The PDK used here is IHP SG13G2 with a modified .lib file: the timing, capacitance and power values were changed, while the .lef, .gds and wire RC files are unchanged. All results below are for the modified .lib, and differ from what the original PDK gives.

### src/rtl/vga_pkg.sv
// -----------------------------------------------------------------------------
// vga_pkg
// Shared definitions for the VGA raster controller:
//   - default 640x480@60 Hz timing constants (pixel clock = clk / CLK_DIV)
//   - derived totals and sync windows for the default timing
//   - bit-field positions of the 16-bit frame-buffer pixel word
//   - counter width, test-pattern bar width and the bar colour helper
// -----------------------------------------------------------------------------
package vga_pkg;

  // Default timing (pixels / lines)
  localparam int DEF_H_ACTIVE = 640;
  localparam int DEF_H_FP     = 16;
  localparam int DEF_H_SYNC   = 96;
  localparam int DEF_H_BP     = 48;
  localparam int DEF_V_ACTIVE = 480;
  localparam int DEF_V_FP     = 10;
  localparam int DEF_V_SYNC   = 2;
  localparam int DEF_V_BP     = 33;
  localparam int DEF_CLK_DIV  = 4;
  localparam int DEF_ADDR_W   = 19;

  // Derived values for the default timing; sync windows are inclusive
  localparam int H_TOTAL  = DEF_H_ACTIVE + DEF_H_FP + DEF_H_SYNC + DEF_H_BP;
  localparam int V_TOTAL  = DEF_V_ACTIVE + DEF_V_FP + DEF_V_SYNC + DEF_V_BP;
  localparam int HS_START = DEF_H_ACTIVE + DEF_H_FP;
  localparam int HS_END   = HS_START + DEF_H_SYNC - 1;
  localparam int VS_START = DEF_V_ACTIVE + DEF_V_FP;
  localparam int VS_END   = VS_START + DEF_V_SYNC - 1;

  // Pixel word layout: [15:12] unused, [11:8] R, [7:4] G, [3:0] B
  localparam int PIX_R_MSB = 11;
  localparam int PIX_R_LSB = 8;
  localparam int PIX_G_MSB = 7;
  localparam int PIX_G_LSB = 4;
  localparam int PIX_B_MSB = 3;
  localparam int PIX_B_LSB = 0;

  // Width of h_cnt / v_cnt; wide enough for any sensible VGA timing
  localparam int CNT_W = 12;

  // Test pattern: 8 vertical bars of this many pixels
  localparam int BAR_W = 80;

  typedef struct packed {
    logic [3:0] r;
    logic [3:0] g;
    logic [3:0] b;
  } rgb_t;

  // Bar index bits {2,1,0} drive R, G, B fully on or fully off
  function automatic rgb_t bar_colour(input logic [2:0] idx);
    rgb_t c;
    c.r = {4{idx[2]}};
    c.g = {4{idx[1]}};
    c.b = {4{idx[0]}};
    return c;
  endfunction

endpackage

### src/rtl/vga_scan_counter.sv
// -----------------------------------------------------------------------------
// vga_scan_counter
// Stage 0 of the raster pipeline: clock divider, h/v position counters,
// active/sync decode and the incrementing frame-buffer address.
// Ports:
//   clk, reset      clock, asynchronous active-high reset
//   en_i            scan enable; low clears and holds all counters at 0
//   h_cnt_o         current horizontal position (used by the test pattern)
//   active_o        current position is inside the visible area
//   hs_n_o, vs_n_o  decoded syncs for the current position, active-low
//   load_o          output-register load strobe (div == 1)
//   frame_start_o   combinational pulse on the pixel tick at (0,0)
//   pixel_addr_o    frame-buffer read address
// -----------------------------------------------------------------------------
module vga_scan_counter
  import vga_pkg::*;
#(
  parameter int H_ACTIVE = DEF_H_ACTIVE,
  parameter int H_FP     = DEF_H_FP,
  parameter int H_SYNC   = DEF_H_SYNC,
  parameter int H_BP     = DEF_H_BP,
  parameter int V_ACTIVE = DEF_V_ACTIVE,
  parameter int V_FP     = DEF_V_FP,
  parameter int V_SYNC   = DEF_V_SYNC,
  parameter int V_BP     = DEF_V_BP,
  parameter int CLK_DIV  = DEF_CLK_DIV,
  parameter int ADDR_W   = DEF_ADDR_W
) (
  input  logic              clk,
  input  logic              reset,
  input  logic              en_i,
  output logic [CNT_W-1:0]  h_cnt_o,
  output logic              active_o,
  output logic              hs_n_o,
  output logic              vs_n_o,
  output logic              load_o,
  output logic              frame_start_o,
  output logic [ADDR_W-1:0] pixel_addr_o
);

  localparam int LINE_TOTAL  = H_ACTIVE + H_FP + H_SYNC + H_BP;
  localparam int FRAME_LINES = V_ACTIVE + V_FP + V_SYNC + V_BP;
  localparam int HS_FIRST    = H_ACTIVE + H_FP;
  localparam int HS_LAST     = HS_FIRST + H_SYNC - 1;
  localparam int VS_FIRST    = V_ACTIVE + V_FP;
  localparam int VS_LAST     = VS_FIRST + V_SYNC - 1;
  localparam int DIV_W       = $clog2(CLK_DIV);

  localparam logic [DIV_W-1:0] DIV_LAST = DIV_W'(CLK_DIV - 1);
  localparam logic [DIV_W-1:0] DIV_LOAD = DIV_W'(1);
  localparam logic [CNT_W-1:0] H_LAST   = CNT_W'(LINE_TOTAL - 1);
  localparam logic [CNT_W-1:0] V_LAST   = CNT_W'(FRAME_LINES - 1);
  localparam logic [CNT_W-1:0] H_ACT    = CNT_W'(H_ACTIVE);
  localparam logic [CNT_W-1:0] V_ACT    = CNT_W'(V_ACTIVE);
  localparam logic [CNT_W-1:0] HS_LO    = CNT_W'(HS_FIRST);
  localparam logic [CNT_W-1:0] HS_HI    = CNT_W'(HS_LAST);
  localparam logic [CNT_W-1:0] VS_LO    = CNT_W'(VS_FIRST);
  localparam logic [CNT_W-1:0] VS_HI    = CNT_W'(VS_LAST);

  logic [DIV_W-1:0]  div_q, div_d;
  logic [CNT_W-1:0]  h_cnt_q, h_cnt_d;
  logic [CNT_W-1:0]  v_cnt_q, v_cnt_d;
  logic [ADDR_W-1:0] addr_q, addr_d;
  logic              tick;
  logic              h_wrap;
  logic              v_wrap;
  logic              active;

  always_comb begin
    tick    = en_i && (div_q == DIV_LAST);
    h_wrap  = (h_cnt_q == H_LAST);
    v_wrap  = (v_cnt_q == V_LAST);
    active  = (h_cnt_q < H_ACT) && (v_cnt_q < V_ACT);

    div_d   = div_q;
    h_cnt_d = h_cnt_q;
    v_cnt_d = v_cnt_q;
    addr_d  = addr_q;

    if (!en_i) begin
      // Disabled: park at (0,0) so that re-enabling starts a fresh frame
      div_d   = '0;
      h_cnt_d = '0;
      v_cnt_d = '0;
      addr_d  = '0;
    end else begin
      div_d = tick ? '0 : div_q + 1'b1;
      if (tick) begin
        h_cnt_d = h_wrap ? '0 : h_cnt_q + 1'b1;
        if (h_wrap) begin
          v_cnt_d = v_wrap ? '0 : v_cnt_q + 1'b1;
        end
        // Address follows the raster: +1 when leaving a visible pixel,
        // cleared when wrapping into (0,0), held through blanking.
        if (h_wrap && v_wrap) begin
          addr_d = '0;
        end else if (active) begin
          addr_d = addr_q + 1'b1;
        end
      end
    end
  end

  always_ff @(posedge clk or posedge reset) begin
    if (reset) begin
      div_q   <= '0;
      h_cnt_q <= '0;
      v_cnt_q <= '0;
      addr_q  <= '0;
    end else begin
      div_q   <= div_d;
      h_cnt_q <= h_cnt_d;
      v_cnt_q <= v_cnt_d;
      addr_q  <= addr_d;
    end
  end

  assign h_cnt_o       = h_cnt_q;
  assign active_o      = active;
  assign hs_n_o        = !((h_cnt_q >= HS_LO) && (h_cnt_q <= HS_HI));
  assign vs_n_o        = !((v_cnt_q >= VS_LO) && (v_cnt_q <= VS_HI));
  // div==1 is one clk after the frame buffer has seen the new address,
  // so pixel_data is valid here; loading syncs on the same edge keeps
  // them aligned with RGB.
  assign load_o        = en_i && (div_q == DIV_LOAD);
  assign frame_start_o = tick && (h_cnt_q == '0) && (v_cnt_q == '0);
  assign pixel_addr_o  = addr_q;

endmodule

### src/rtl/vga_scan_ctrl.sv
// -----------------------------------------------------------------------------
// vga_scan_ctrl
// VGA raster controller: 640x480@60 Hz timing from a 100 MHz clock, reads
// the frame buffer and drives syncs and 4:4:4 RGB.
// Ports:
//   clk, reset           clock, asynchronous active-high reset
//   en                   scan enable (level); low blanks outputs, parks at (0,0)
//   test_mode            selects the built-in colour-bar generator
//   pixel_addr           frame-buffer read address
//   pixel_data           frame-buffer word, valid 1 clk after pixel_addr
//   h_sync, v_sync       syncs, active-low
//   Red, Green, Blue     colour outputs
//   frame_start          1-clk pulse on the pixel tick at (0,0)
// Build option:
//   VGA_TEST_PATTERN_EN  when defined, test_mode=1 replaces visible pixels with
//                        8 vertical bars of 80 px; otherwise test_mode is ignored
// -----------------------------------------------------------------------------
module vga_scan_ctrl
  import vga_pkg::*;
#(
  parameter int H_ACTIVE = DEF_H_ACTIVE,
  parameter int H_FP     = DEF_H_FP,
  parameter int H_SYNC   = DEF_H_SYNC,
  parameter int H_BP     = DEF_H_BP,
  parameter int V_ACTIVE = DEF_V_ACTIVE,
  parameter int V_FP     = DEF_V_FP,
  parameter int V_SYNC   = DEF_V_SYNC,
  parameter int V_BP     = DEF_V_BP,
  parameter int CLK_DIV  = DEF_CLK_DIV,
  parameter int ADDR_W   = DEF_ADDR_W
) (
  input  logic              clk,
  input  logic              reset,
  input  logic              en,
  input  logic              test_mode,
  output logic [ADDR_W-1:0] pixel_addr,
  input  logic [15:0]       pixel_data,
  output logic              h_sync,
  output logic              v_sync,
  output logic [3:0]        Red,
  output logic [3:0]        Green,
  output logic [3:0]        Blue,
  output logic              frame_start
);

  logic [CNT_W-1:0] h_cnt;
  logic             active;
  logic             hs_n;
  logic             vs_n;
  logic             load;
  rgb_t             fb_rgb;
  rgb_t             src_rgb;
  rgb_t             rgb_q, rgb_d;
  logic             hs_q, hs_d;
  logic             vs_q, vs_d;
  logic             unused_pix;

  vga_scan_counter #(
    .H_ACTIVE (H_ACTIVE),
    .H_FP     (H_FP),
    .H_SYNC   (H_SYNC),
    .H_BP     (H_BP),
    .V_ACTIVE (V_ACTIVE),
    .V_FP     (V_FP),
    .V_SYNC   (V_SYNC),
    .V_BP     (V_BP),
    .CLK_DIV  (CLK_DIV),
    .ADDR_W   (ADDR_W)
  ) u_counter (
    .clk           (clk),
    .reset         (reset),
    .en_i          (en),
    .h_cnt_o       (h_cnt),
    .active_o      (active),
    .hs_n_o        (hs_n),
    .vs_n_o        (vs_n),
    .load_o        (load),
    .frame_start_o (frame_start),
    .pixel_addr_o  (pixel_addr)
  );

  always_comb begin
    fb_rgb.r = pixel_data[PIX_R_MSB:PIX_R_LSB];
    fb_rgb.g = pixel_data[PIX_G_MSB:PIX_G_LSB];
    fb_rgb.b = pixel_data[PIX_B_MSB:PIX_B_LSB];
  end

  assign unused_pix = ^pixel_data[15:12];

`ifdef VGA_TEST_PATTERN_EN
  logic [9:0] bar_idx;
  logic       unused_bar;

  assign bar_idx    = h_cnt[9:0] / 10'(BAR_W);
  assign src_rgb    = test_mode ? bar_colour(bar_idx[2:0]) : fb_rgb;
  assign unused_bar = ^{bar_idx[9:3], h_cnt[CNT_W-1:10]};
`else
  logic unused_bar;

  assign src_rgb    = fb_rgb;
  assign unused_bar = ^{test_mode, h_cnt};
`endif

  // Output register: blanking is applied here so that sync and RGB share
  // the same two-clk latency from the counters.
  always_comb begin
    rgb_d = rgb_q;
    hs_d  = hs_q;
    vs_d  = vs_q;
    if (!en) begin
      rgb_d = '0;
      hs_d  = 1'b1;
      vs_d  = 1'b1;
    end else if (load) begin
      rgb_d = active ? src_rgb : '0;
      hs_d  = hs_n;
      vs_d  = vs_n;
    end
  end

  always_ff @(posedge clk or posedge reset) begin
    if (reset) begin
      rgb_q <= '0;
      hs_q  <= 1'b1;
      vs_q  <= 1'b1;
    end else begin
      rgb_q <= rgb_d;
      hs_q  <= hs_d;
      vs_q  <= vs_d;
    end
  end

  assign h_sync = hs_q;
  assign v_sync = vs_q;
  assign Red    = rgb_q.r;
  assign Green  = rgb_q.g;
  assign Blue   = rgb_q.b;

endmodule

### config.mk
export PLATFORM = ihp-sg13g2
export DESIGN_NAME = vga_scan_ctrl
export DESIGN_NICKNAME = d
export VERILOG_FILES = /design/src/rtl/vga_pkg.sv /design/src/rtl/vga_scan_counter.sv /design/src/rtl/vga_scan_ctrl.sv
export SDC_FILE = /design/constraint.sdc
export NUM_CORES = 1
export LEC_CHECK = 0
export BUFFER_PORTS_ARGS = -buffer_cell sg13g2_buf_2
export CORE_ASPECT_RATIO = 0.6
export CORE_MARGIN = 20
export CORE_UTILIZATION = 45
export CTS_CLUSTER_SIZE = 6
export DETAILED_ROUTE_END_ITERATION = 8
export HOLD_SLACK_MARGIN = 0.1
export LIB_FILES = /design/modified/sg13g2_stdcell_typ_1p20V_25C.lib
export PLACE_DENSITY_LB_ADDON = 0.15
export SYNTH_ARGS = -nofsm -noshare
export SYNTH_HDL_FRONTEND = slang
export SYNTH_SLANG_ARGS = --single-unit
### constraint.sdc
create_clock -name clk -period 1.8 [get_ports clk]
set_input_delay 0.09 -clock clk [delete_from_list [all_inputs] [get_ports clk]]
set_output_delay 0.09 -clock clk [all_outputs]
set_load 0.05 [all_outputs]
### ihp-sg13g2_excerpts/config.mk
# Some lines of ihp-sg13g2/config.mk
# A value set with ?= is a default, which the design's own settings replace.
export DONT_USE_CELLS += \
sg13g2_lgcp_1 \
sg13g2_sighold \
sg13g2_slgcp_1 \
sg13g2_dfrbp_2
export IO_PLACER_V ?= Metal2
export IO_PLACER_H ?= Metal3
export MIN_ROUTING_LAYER    ?= Metal2
export MAX_ROUTING_LAYER    ?= Metal5
### ihp-sg13g2_excerpts/tech.lef
# Some lines of ihp-sg13g2/lef/sg13g2_tech.lef
LAYER Metal1
  TYPE ROUTING ;
  DIRECTION HORIZONTAL ;
  PITCH 0.42 ;
  WIDTH 0.16 ;
END Metal1
LAYER Metal2
  TYPE ROUTING ;
  DIRECTION VERTICAL ;
  PITCH 0.48 ;
  WIDTH 0.20 ;
END Metal2
LAYER Metal3
  TYPE ROUTING ;
  DIRECTION HORIZONTAL ;
  PITCH 0.42 ;
  WIDTH 0.20 ;
END Metal3
LAYER Metal4
  TYPE ROUTING ;
  DIRECTION VERTICAL ;
  PITCH 0.48 ;
  WIDTH 0.20 ;
END Metal4
LAYER Metal5
  TYPE ROUTING ;
  DIRECTION HORIZONTAL ;
  PITCH 0.42 ;
  WIDTH 0.20 ;
END Metal5
# Some lines of ihp-sg13g2/lef/sg13g2_stdcell.lef
SITE CoreSite
  CLASS CORE ;
  SIZE 0.48 BY 3.78 ;
END CoreSite
### ihp-sg13g2_excerpts/setRC.tcl
# Some lines of ihp-sg13g2/setRC.tcl
# kohm/um and pF/um, for estimates until the routed wires are extracted.
set_layer_rc -layer Metal2 -resistance 2.53519E-03 -capacitance 1.69121E-04
set_layer_rc -layer Metal3 -resistance 1.54329E-03 -capacitance 1.82832E-04
set_layer_rc -layer Metal4 -resistance 6.31424E-04 -capacitance 1.66454E-04
set_layer_rc -layer Metal5 -resistance 6.84051E-04 -capacitance 8.57431E-05
set_wire_rc -signal -resistance 2.07259E-03 -capacitance 1.73072E-04
set_wire_rc -clock -resistance 2.48603E-03 -capacitance 1.44812E-04
### ihp-sg13g2_excerpts/modified/cells.lib
/* modified .lib (not the original values) */
/* An excerpt, not the whole library; the values are the modified ones that the flow read. Cells:
   for some kinds of gate, the type with the most total area after synthesis. It also covers part of
   the worst setup path after layout. Some of that path's arcs have their delay table, with only the
   index points near the path's slews and loads. Of an arc's conditions, only those that set its
   delay on the path are kept. Further tables are examples, with their first few index points only.
   Other cells, attributes and tables are omitted. */
/* /design/modified/sg13g2_stdcell_typ_1p20V_25C.lib (modified) */
library (sg13g2_stdcell_typ_1p20V_25C) {
  delay_model : table_lookup;
  capacitive_load_unit (1,pf);
  leakage_power_unit : "1pW";
  time_unit : "1ns";
  voltage_unit : "1V";
  nom_voltage : 1.2;
  power_lut_template (POWER_7x7ds1) {
    variable_1 : input_transition_time;
    variable_2 : total_output_net_capacitance;
  }
  lu_table_template (TIMING_DELAY_7x7ds1) {
    variable_1 : input_net_transition;
    variable_2 : total_output_net_capacitance;
  }
  power_lut_template (passive_POWER_7x1ds1) {
    variable_1 : input_transition_time;
  }
  cell (sg13g2_a21o_2) {
    area : 14.5152;
    pin (X) {
      direction : "output";
      function : "((A1*A2)+B1)";
      timing () {
        related_pin : "A2";
        timing_sense : positive_unate;
        timing_type : combinational;
        when : "!B1";
        cell_rise (TIMING_DELAY_7x7ds1) {
          index_1 ("0.0186, 0.0966, 0.174");
          index_2 ("0.001, 0.0468");
          values ( \
            "0.0999829, 0.185832", \
            "0.137813, 0.224327", \
            "0.166191, 0.25426" \
          );
        }
      }
    }
    pin (A1) {
      direction : "input";
      capacitance : 0.00226101;
    }
    pin (A2) {
      direction : "input";
      capacitance : 0.00225606;
    }
    pin (B1) {
      direction : "input";
      capacitance : 0.00214385;
    }
  }
  cell (sg13g2_a22oi_1) {
    area : 10.8486;
    cell_leakage_power : 237.459;
    pin (Y) {
      direction : "output";
      function : "!((A1*A2)+(B1*B2))";
    }
    pin (A1) {
      direction : "input";
      capacitance : 0.00242082;
    }
    pin (A2) {
      direction : "input";
      capacitance : 0.00241464;
    }
    pin (B1) {
      direction : "input";
      capacitance : 0.00236954;
    }
    pin (B2) {
      direction : "input";
      capacitance : 0.002352;
    }
  }
  cell (sg13g2_and2_1) {
    area : 9.072;
    cell_leakage_power : 225.68;
    pin (X) {
      direction : "output";
      function : "(A*B)";
    }
    pin (A) {
      direction : "input";
      capacitance : 0.00221203;
    }
    pin (B) {
      direction : "input";
      capacitance : 0.00220642;
    }
  }
  cell (sg13g2_and3_1) {
    area : 12.7008;
    pin (X) {
      direction : "output";
      function : "(A*B*C)";
      timing () {
        related_pin : "C";
        timing_sense : positive_unate;
        timing_type : combinational;
        cell_rise (TIMING_DELAY_7x7ds1) {
          index_1 ("0.0186, 0.0966, 0.174");
          index_2 ("0.001, 0.0234, 0.039");
          values ( \
            "0.0803135, 0.139093, 0.173495", \
            "0.10296, 0.162249, 0.196575", \
            "0.119168, 0.179593, 0.214116" \
          );
        }
      }
    }
    pin (A) {
      direction : "input";
      capacitance : 0.00220608;
    }
    pin (B) {
      direction : "input";
      capacitance : 0.00218754;
    }
    pin (C) {
      direction : "input";
      capacitance : 0.00219456;
    }
  }
  cell (sg13g2_buf_1) {
    area : 7.2576;
    cell_leakage_power : 112.523;
    pin (X) {
      direction : "output";
      function : "A";
      timing () {
        related_pin : "A";
        timing_sense : positive_unate;
        timing_type : combinational;
        cell_rise (TIMING_DELAY_7x7ds1) {
          index_1 ("0.0966, 0.174, 0.3294");
          index_2 ("0.001, 0.0234, 0.039");
          values ( \
            "0.0680389, 0.122367, 0.158157", \
            "0.0851062, 0.140039, 0.175761", \
            "0.108985, 0.166217, 0.201873" \
          );
        }
      }
    }
    pin (A) {
      direction : "input";
      capacitance : 0.00248973;
    }
  }
  cell (sg13g2_dfrbpq_1) {
    area : 48.9888;
    cell_leakage_power : 576.883;
    pin (Q) {
      direction : "output";
      function : "IQ";
      timing () {
        related_pin : "CLK";
        timing_sense : non_unate;
        timing_type : rising_edge;
        cell_fall (TIMING_DELAY_7x7ds1) {
          index_1 ("0.0186, 0.0966");
          index_2 ("0.0234, 0.039");
          values ( \
            "0.204936, 0.238856", \
            "0.241916, 0.275971" \
          );
        }
      }
    }
    pin (CLK) {
      direction : "input";
      capacitance : 0.00243732;
      internal_power () {
        rise_power (passive_POWER_7x1ds1) {
          index_1 ("0.0186, 0.0966");
          values ( \
            "0.0124829, 0.0120464" \
          );
        }
      }
    }
    pin (D) {
      direction : "input";
      capacitance : 0.00124927;
    }
    pin (RESET_B) {
      direction : "input";
      capacitance : 0.00447626;
    }
    ff (IQ,IQN) {
      clear : "RESET_B'";
      clocked_on : "CLK";
      next_state : "D";
    }
  }
  cell (sg13g2_inv_1) {
    area : 5.4432;
    cell_leakage_power : 60.4831;
    pin (Y) {
      direction : "output";
      function : "!(A)";
      timing () {
        related_pin : "A";
        timing_sense : negative_unate;
        timing_type : combinational;
        cell_rise (TIMING_DELAY_7x7ds1) {
          index_1 ("0.0186, 0.0966");
          index_2 ("0.001, 0.0234, 0.039");
          values ( \
            "0.0257059, 0.106121, 0.160171", \
            "0.0497917, 0.159224, 0.215427" \
          );
        }
      }
    }
    pin (A) {
      direction : "input";
      capacitance : 0.0026954;
    }
  }
  cell (sg13g2_mux2_1) {
    area : 18.144;
    cell_leakage_power : 234.022;
    pin (X) {
      direction : "output";
      function : "(!S*A0)+(S*A1)";
      timing () {
        related_pin : "S";
        timing_sense : negative_unate;
        timing_type : combinational;
        when : "(A0 * !A1)";
        cell_rise (TIMING_DELAY_7x7ds1) {
          index_1 ("0.0186, 0.0966");
          index_2 ("0.001, 0.0234");
          values ( \
            "0.147919, 0.236549", \
            "0.190545, 0.279308" \
          );
        }
      }
    }
    pin (A0) {
      direction : "input";
      capacitance : 0.00291958;
    }
    pin (A1) {
      direction : "input";
      capacitance : 0.00302884;
    }
    pin (S) {
      direction : "input";
      capacitance : 0.00530283;
    }
  }
  cell (sg13g2_nand4_1) {
    area : 10.8864;
    cell_leakage_power : 123.622;
    pin (Y) {
      direction : "output";
      function : "!(A*B*C*D)";
      timing () {
        related_pin : "A";
        timing_sense : negative_unate;
        timing_type : combinational;
        cell_rise (TIMING_DELAY_7x7ds1) {
          index_1 ("0.0186, 0.0966");
          index_2 ("0.001, 0.0234");
          values ( \
            "0.0239839, 0.0798621", \
            "0.0462223, 0.117918" \
          );
        }
      }
    }
    pin (A) {
      direction : "input";
      capacitance : 0.00264135;
    }
    pin (B) {
      direction : "input";
      capacitance : 0.00276951;
    }
    pin (C) {
      direction : "input";
      capacitance : 0.00278674;
    }
    pin (D) {
      direction : "input";
      capacitance : 0.00275939;
    }
  }
  cell (sg13g2_nor2_1) {
    area : 7.2576;
    cell_leakage_power : 160.872;
    pin (Y) {
      direction : "output";
      function : "!(A+B)";
      internal_power () {
        related_pin : "B";
        rise_power (POWER_7x7ds1) {
          index_1 ("0.0186, 0.0966, 0.174");
          index_2 ("0.001, 0.0234");
          values ( \
            "0.00227585, 0.00270153", \
            "0.00219086, 0.00244346", \
            "0.00234786, 0.00242092" \
          );
        }
      }
    }
    pin (A) {
      direction : "input";
      capacitance : 0.00218929;
    }
    pin (B) {
      direction : "input";
      capacitance : 0.00210172;
    }
  }
  cell (sg13g2_nor4_1) {
    area : 10.8864;
    pin (Y) {
      direction : "output";
      function : "!(A+B+C+D)";
      timing () {
        related_pin : "A";
        timing_sense : negative_unate;
        timing_type : combinational;
        cell_rise (TIMING_DELAY_7x7ds1) {
          index_1 ("0.0186, 0.0966");
          index_2 ("0.001, 0.0234");
          values ( \
            "0.0996482, 0.329038", \
            "0.121398, 0.351459" \
          );
        }
      }
    }
    pin (A) {
      direction : "input";
      capacitance : 0.00215046;
    }
    pin (B) {
      direction : "input";
      capacitance : 0.00216216;
    }
    pin (C) {
      direction : "input";
      capacitance : 0.00214008;
    }
    pin (D) {
      direction : "input";
      capacitance : 0.00203946;
    }
  }
  cell (sg13g2_o21ai_1) {
    area : 9.072;
    cell_leakage_power : 127.906;
    pin (Y) {
      direction : "output";
      function : "!((A1+A2)*B1)";
      timing () {
        related_pin : "A1";
        timing_sense : negative_unate;
        timing_type : combinational;
        cell_rise (TIMING_DELAY_7x7ds1) {
          index_1 ("0.0186, 0.0966, 0.174");
          index_2 ("0.001, 0.0234, 0.039");
          values ( \
            "0.0521364, 0.174429, 0.258168", \
            "0.0743717, 0.199705, 0.283664", \
            "0.0888295, 0.221337, 0.305603" \
          );
        }
      }
    }
    pin (A1) {
      direction : "input";
      capacitance : 0.00350641;
    }
    pin (A2) {
      direction : "input";
      capacitance : 0.00347422;
    }
    pin (B1) {
      direction : "input";
      capacitance : 0.00333802;
    }
  }
  cell (sg13g2_or3_1) {
    area : 12.7008;
    cell_leakage_power : 124.361;
    pin (X) {
      direction : "output";
      function : "(A+B+C)";
      timing () {
        related_pin : "A";
        timing_sense : positive_unate;
        timing_type : combinational;
        cell_rise (TIMING_DELAY_7x7ds1) {
          index_1 ("0.0186, 0.0966");
          index_2 ("0.001, 0.0234");
          values ( \
            "0.0787588, 0.16128", \
            "0.128639, 0.211642" \
          );
        }
      }
    }
    pin (A) {
      direction : "input";
      capacitance : 0.00246452;
    }
    pin (B) {
      direction : "input";
      capacitance : 0.00240125;
    }
    pin (C) {
      direction : "input";
      capacitance : 0.00228293;
    }
  }
  cell (sg13g2_xor2_1) {
    area : 14.5152;
    cell_leakage_power : 194.058;
    pin (X) {
      direction : "output";
      function : "(A^B)";
      timing () {
        related_pin : "A";
        timing_sense : non_unate;
        timing_type : combinational;
        cell_rise (TIMING_DELAY_7x7ds1) {
          index_1 ("0.0186, 0.0966, 0.174");
          index_2 ("0.001, 0.0234, 0.039");
          values ( \
            "0.0645988, 0.209734, 0.309136", \
            "0.0960736, 0.246144, 0.34587", \
            "0.115335, 0.276793, 0.377354" \
          );
        }
      }
      internal_power () {
        related_pin : "B";
        rise_power (POWER_7x7ds1) {
          index_1 ("0.0186, 0.0966");
          index_2 ("0.001, 0.0234, 0.039");
          values ( \
            "0.00660518, 0.00621598, 0.00601477", \
            "0.00595742, 0.00590582, 0.00577582" \
          );
        }
      }
    }
    pin (A) {
      direction : "input";
      capacitance : 0.00419405;
    }
    pin (B) {
      direction : "input";
      capacitance : 0.003749;
    }
  }
}
Results with the modified .lib:
; Use of the excerpt's cells after synthesis
[synth_cells_by_type]
columns = cell, count, total_area_um2
row1 = dfrbpq_1, 59, 2890.3
row2 = xor2_1, 18, 261.3
row3 = nor2_1, 32, 232.2
row4 = nand4_1, 19, 206.8
row5 = a22oi_1, 15, 162.7
row6 = and2_1, 17, 154.2
row7 = inv_1, 24, 130.6
row8 = o21ai_1, 14, 127.0
row9 = mux2_1, 6, 108.9
row10 = buf_1, 12, 87.1
row11 = nor4_1, 8, 87.1
row12 = or3_1, 6, 76.2
row13 = and3_1, 4, 50.8
row14 = a21o_2, 1, 14.5
row15 = other types (14), 91, 909.0
row16 = all cells, 326, 5498.9

; Cell delays on the worst setup path of the routed design
; With extracted wires. A load is pins plus wire; the timer also models wire resistance, so a delay can differ from the table's value at that load.
[layout_launch]
kind = reg2reg
launch_clk_at_ns = 0.2424
[layout_arcs]
columns = cell, pins, edge_in_out, wire_delay_in_ns, in_slew_ns, output_load_pF, arc_delay_ns, t_out_ns
row1 = dfrbpq_1, CLK -> Q, rise -> fall, 0.0000, 0.0199, 0.0284, 0.2161, 0.4584
row2 = nor4_1, A -> Y, fall -> rise, 0.0005, 0.0909, 0.0067, 0.1788, 0.6377
row3 = and3_1, C -> X, rise -> rise, 0.0001, 0.1488, 0.0226, 0.1716, 0.8093
row4 = a21o_2, A2 -> X, rise -> rise, 0.0004, 0.0834, 0.0418, 0.2077, 1.0174
row5 = buf_1, A -> X, rise -> rise, 0.0005, 0.1115, 0.0239, 0.1266, 1.1445
row6 = a22oi_1, A1 -> Y, rise -> fall, 0.0004, 0.0852, 0.0070, 0.1102, 1.2550
row7 = mux2_1, S -> X, fall -> rise, 0.0001, 0.0873, 0.0059, 0.2050, 1.4601
[layout_path_end]
t_arrival_ns = 1.4602
required_ns = 1.9219
path_slack_ns = 0.4617

Results with the modified .lib:
==> flow_metrics.env <==
export IMPL_status="finished, violations left"
export IMPL_violations="max-fanout violations"
export IMPL_crit_type="reg -> reg"
export IMPL_synth_flop_cell="dfrbpq_1"
export IMPL_tapCellCount=0
export IMPL_fin_cells=420
export IMPL_clk_pin_slew_ns=0.02
export IMPL_grt_max_degree=17
export IMPL_io_buffers=48
export IMPL_num_vias=2602
export IMPL_dpl_cell_count=385
export IMPL_avgSynthCellArea_sq_um=16.9
export IMPL_period_needed_ns=1.34
export IMPL_gp_congestion=0.472
export IMPL_wl_per_cell_um=25.5
export IMPL_area_growth_syn_to_layout_pct=27.2
export IMPL_drt_wl_total_um=10700
export IMPL_synth_cells=326
export IMPL_post_route_period_util_pct=74.3
export IMPL_hold_ws_ns=0.212
export IMPL_grt_pass1_wl_um=17300
export IMPL_layout_commonest_cell="dfrbpq_1"
export IMPL_fp_dieH_um=126
export IMPL_crit_path_start_kind="register"
export IMPL_grt_setup_unrepaired="false"
export IMPL_final_net_count=437
export IMPL_start_util_pct=48.8
export IMPL_die_area_sq_mm=0.0230
export IMPL_cts_root_buf="buf_8"
export IMPL_grt_pass1_vias=2750
export IMPL_ys_warn_count=1
export IMPL_crit_arrival_ns=1.46
export IMPL_numCtsBuffers=17
export IMPL_drive_gt1_share_pct=16.2
export IMPL_ys_ff_latch=59
export IMPL_ir_drop_v=0.00975
export IMPL_cp_data_required_time_ns=1.92
export IMPL_post_place_ws_ns=0.499
export IMPL_drc=0
export IMPL_ant_nets=0
export IMPL_hold_class="in -> async"
export IMPL_crit_path_max_fanout=8
export IMPL_maxCapViolCount=0
export IMPL_worstSkewPairLatency_ns=0.24
export IMPL_io_pins=54
export IMPL_die_x_um=183
export IMPL_setup_slack_ns=0.462
export IMPL_syn_nets=346
export IMPL_mostFrequentLayoutCells="dfrbpq_1, buf_2, nor2_1"
export IMPL_core_area_sq_mm=0.0113
export IMPL_cts_tree="built"
export IMPL_first_pass_iters=4
export IMPL_grt_overflow=0
export IMPL_setup_tns_ns=0
export IMPL_vias_per_cell=6.20
export IMPL_antenna_diode_count=0
export IMPL_grtUsageTotal_pct=6.65
export IMPL_synth_cell_types=28
export IMPL_crit_path_end_kind="register"
export IMPL_ys_seq_area_share_pct=52.6
export IMPL_drv_fanout=1
export IMPL_synth_area_sq_mm=0.00550
export IMPL_slew_headroom_pct=87.6
export IMPL_dr_first_iter_drc_count=174
export IMPL_setup_viol=0
export IMPL_tightestPinTransition_ns=0.310
export IMPL_p_leak_nw=520
export IMPL_h_tree_depth=4
export IMPL_final_max_slew_viol_count=0
export IMPL_p_total_mw=3.81
export IMPL_place_area_sq_mm=0.00599
export IMPL_design_area_sq_mm=0.00699
export IMPL_p_per_area_mw_per_mm2=545
export IMPL_cts_setup_buffers=0
export IMPL_fmax_ghz=0.747
export IMPL_finClkSkew_ns=0.00520
export IMPL_utilization_pct=62.0
export IMPL_rows=21
export IMPL_dpl_hpwl_um=7860
export IMPL_antenna_found_initial=0
export IMPL_final_hold_violation_count=0
export IMPL_clock_path_buffers=2
export IMPL_clock_sink_count=59
-- report_power, final --
part | switching (mW) | internal [mW] | total, mW
registers | 0.0327 | 2.09 | 2.12
clock network | 0.491 | 0.947 | 1.44
logic | 0.175 | 0.0750 | 0.250
total | 0.699 | 3.11 | 3.81
-- flip-flops by register name (all words and copies together) (netlist names) --
| signal | count |
|---|---|
| u_counter.div_q | 2 |
| h_sync | 1 |
| u_counter.h_cnt_o | 12 |
| u_counter.pixel_addr_o | 19 |
| Red | 4 |
| Green | 4 |
| Blue | 4 |
| u_counter.v_cnt_q | 12 |
| v_sync | 1 |
-- critical path, stage by stage, from the launching register on --
cell and delay [ns]:
dfrbpq_1 0.22, nor4_1 0.18, and3_1 0.17, a21o_2 0.21, buf_1 0.13, a22oi_1 0.11
mux2_1 0.20
-- cells in the mapped netlist (3+ instances only) --
cell type	count	area share, %
dfrbpq_1	59	53
nor2_1	32	4.2
inv_1	24	2.4
nand3_1	20	3.3
nand4_1	19	3.8
xor2_1	18	4.8
and2_1	17	2.8
a22oi_1	15	3.0
nand2_1	15	2.0
a21oi_1	14	2.3
o21ai_1	14	2.3
buf_1	12	1.6
nor3_1	10	1.6
nor4_1	8	1.6
a21o_1	6	1.4
mux2_1	6	2.0
or3_1	6	1.4
xnor2_1	6	1.6
and4_1	5	1.3
and3_1	4	0.92
or2_1	4	0.66
buf_2	3	0.49
-- metal layers --
layer / up-vias / GRT usage [%] / wire length [um]
Metal1: 1369 / - / -
Metal2: 1186 / 15.4 / 5430
Metal3: 47 / 11.6 / 5110
Metal4: 0 / 0 / 158
Metal5: - / 0 / 0
-- cell type report --
class / instances / area (sq um)
Fill cell: 580 / 4290
Sequential cell: 59 / 2890
Multi-Input combinational cell: 227 / 2340
Timing Repair Buffer: 88 / 846
Clock buffer: 22 / 786
Inverter: 24 / 131
-- worst paths after layout --
path | start | to | slack (ns) | depth (start not counted)
worst max-delay path | u_counter.h_cnt_o[10] | u_counter.pixel_addr_o[0] | 0.46 | 6
worst min-delay path | reset | u_counter.v_cnt_q[3] | 0.21 | 2
worst max register to register | u_counter.h_cnt_o[10] | u_counter.pixel_addr_o[0] | 0.46 | 6
worst min register to register | u_counter.div_q[0] | u_counter.div_q[0] | 0.30 | 1
max in group asynchronous | reset | u_counter.h_cnt_o[3] | 1.16 | 5
min in group clk | u_counter.div_q[0] | u_counter.div_q[0] | 0.30 | 1
-- logic make-up (layout without fill, tap and decap cells) --
family | count (synthesis) | count (layout) | share of synthesized area, %
AND/OR/NAND/NOR | 147 | 147 | 25.0
multiplexers | 6 | 6 | 1.98
AO/OA/AOI/OAI | 50 | 50 | 9.23
XOR/XNOR | 24 | 24 | 6.34
buffers and inverters | 40 | 134 | 4.88
flip-flops | 59 | 59 | 52.6
-- what timing repair did --
action                                 CTS  global route
hold buffers                            13             0
resized for setup                        0             0
setup endpoints to repair                0             0
endpoints found under the hold margin   16             0
No activity file was read; power rests on OpenSTA's default activity.
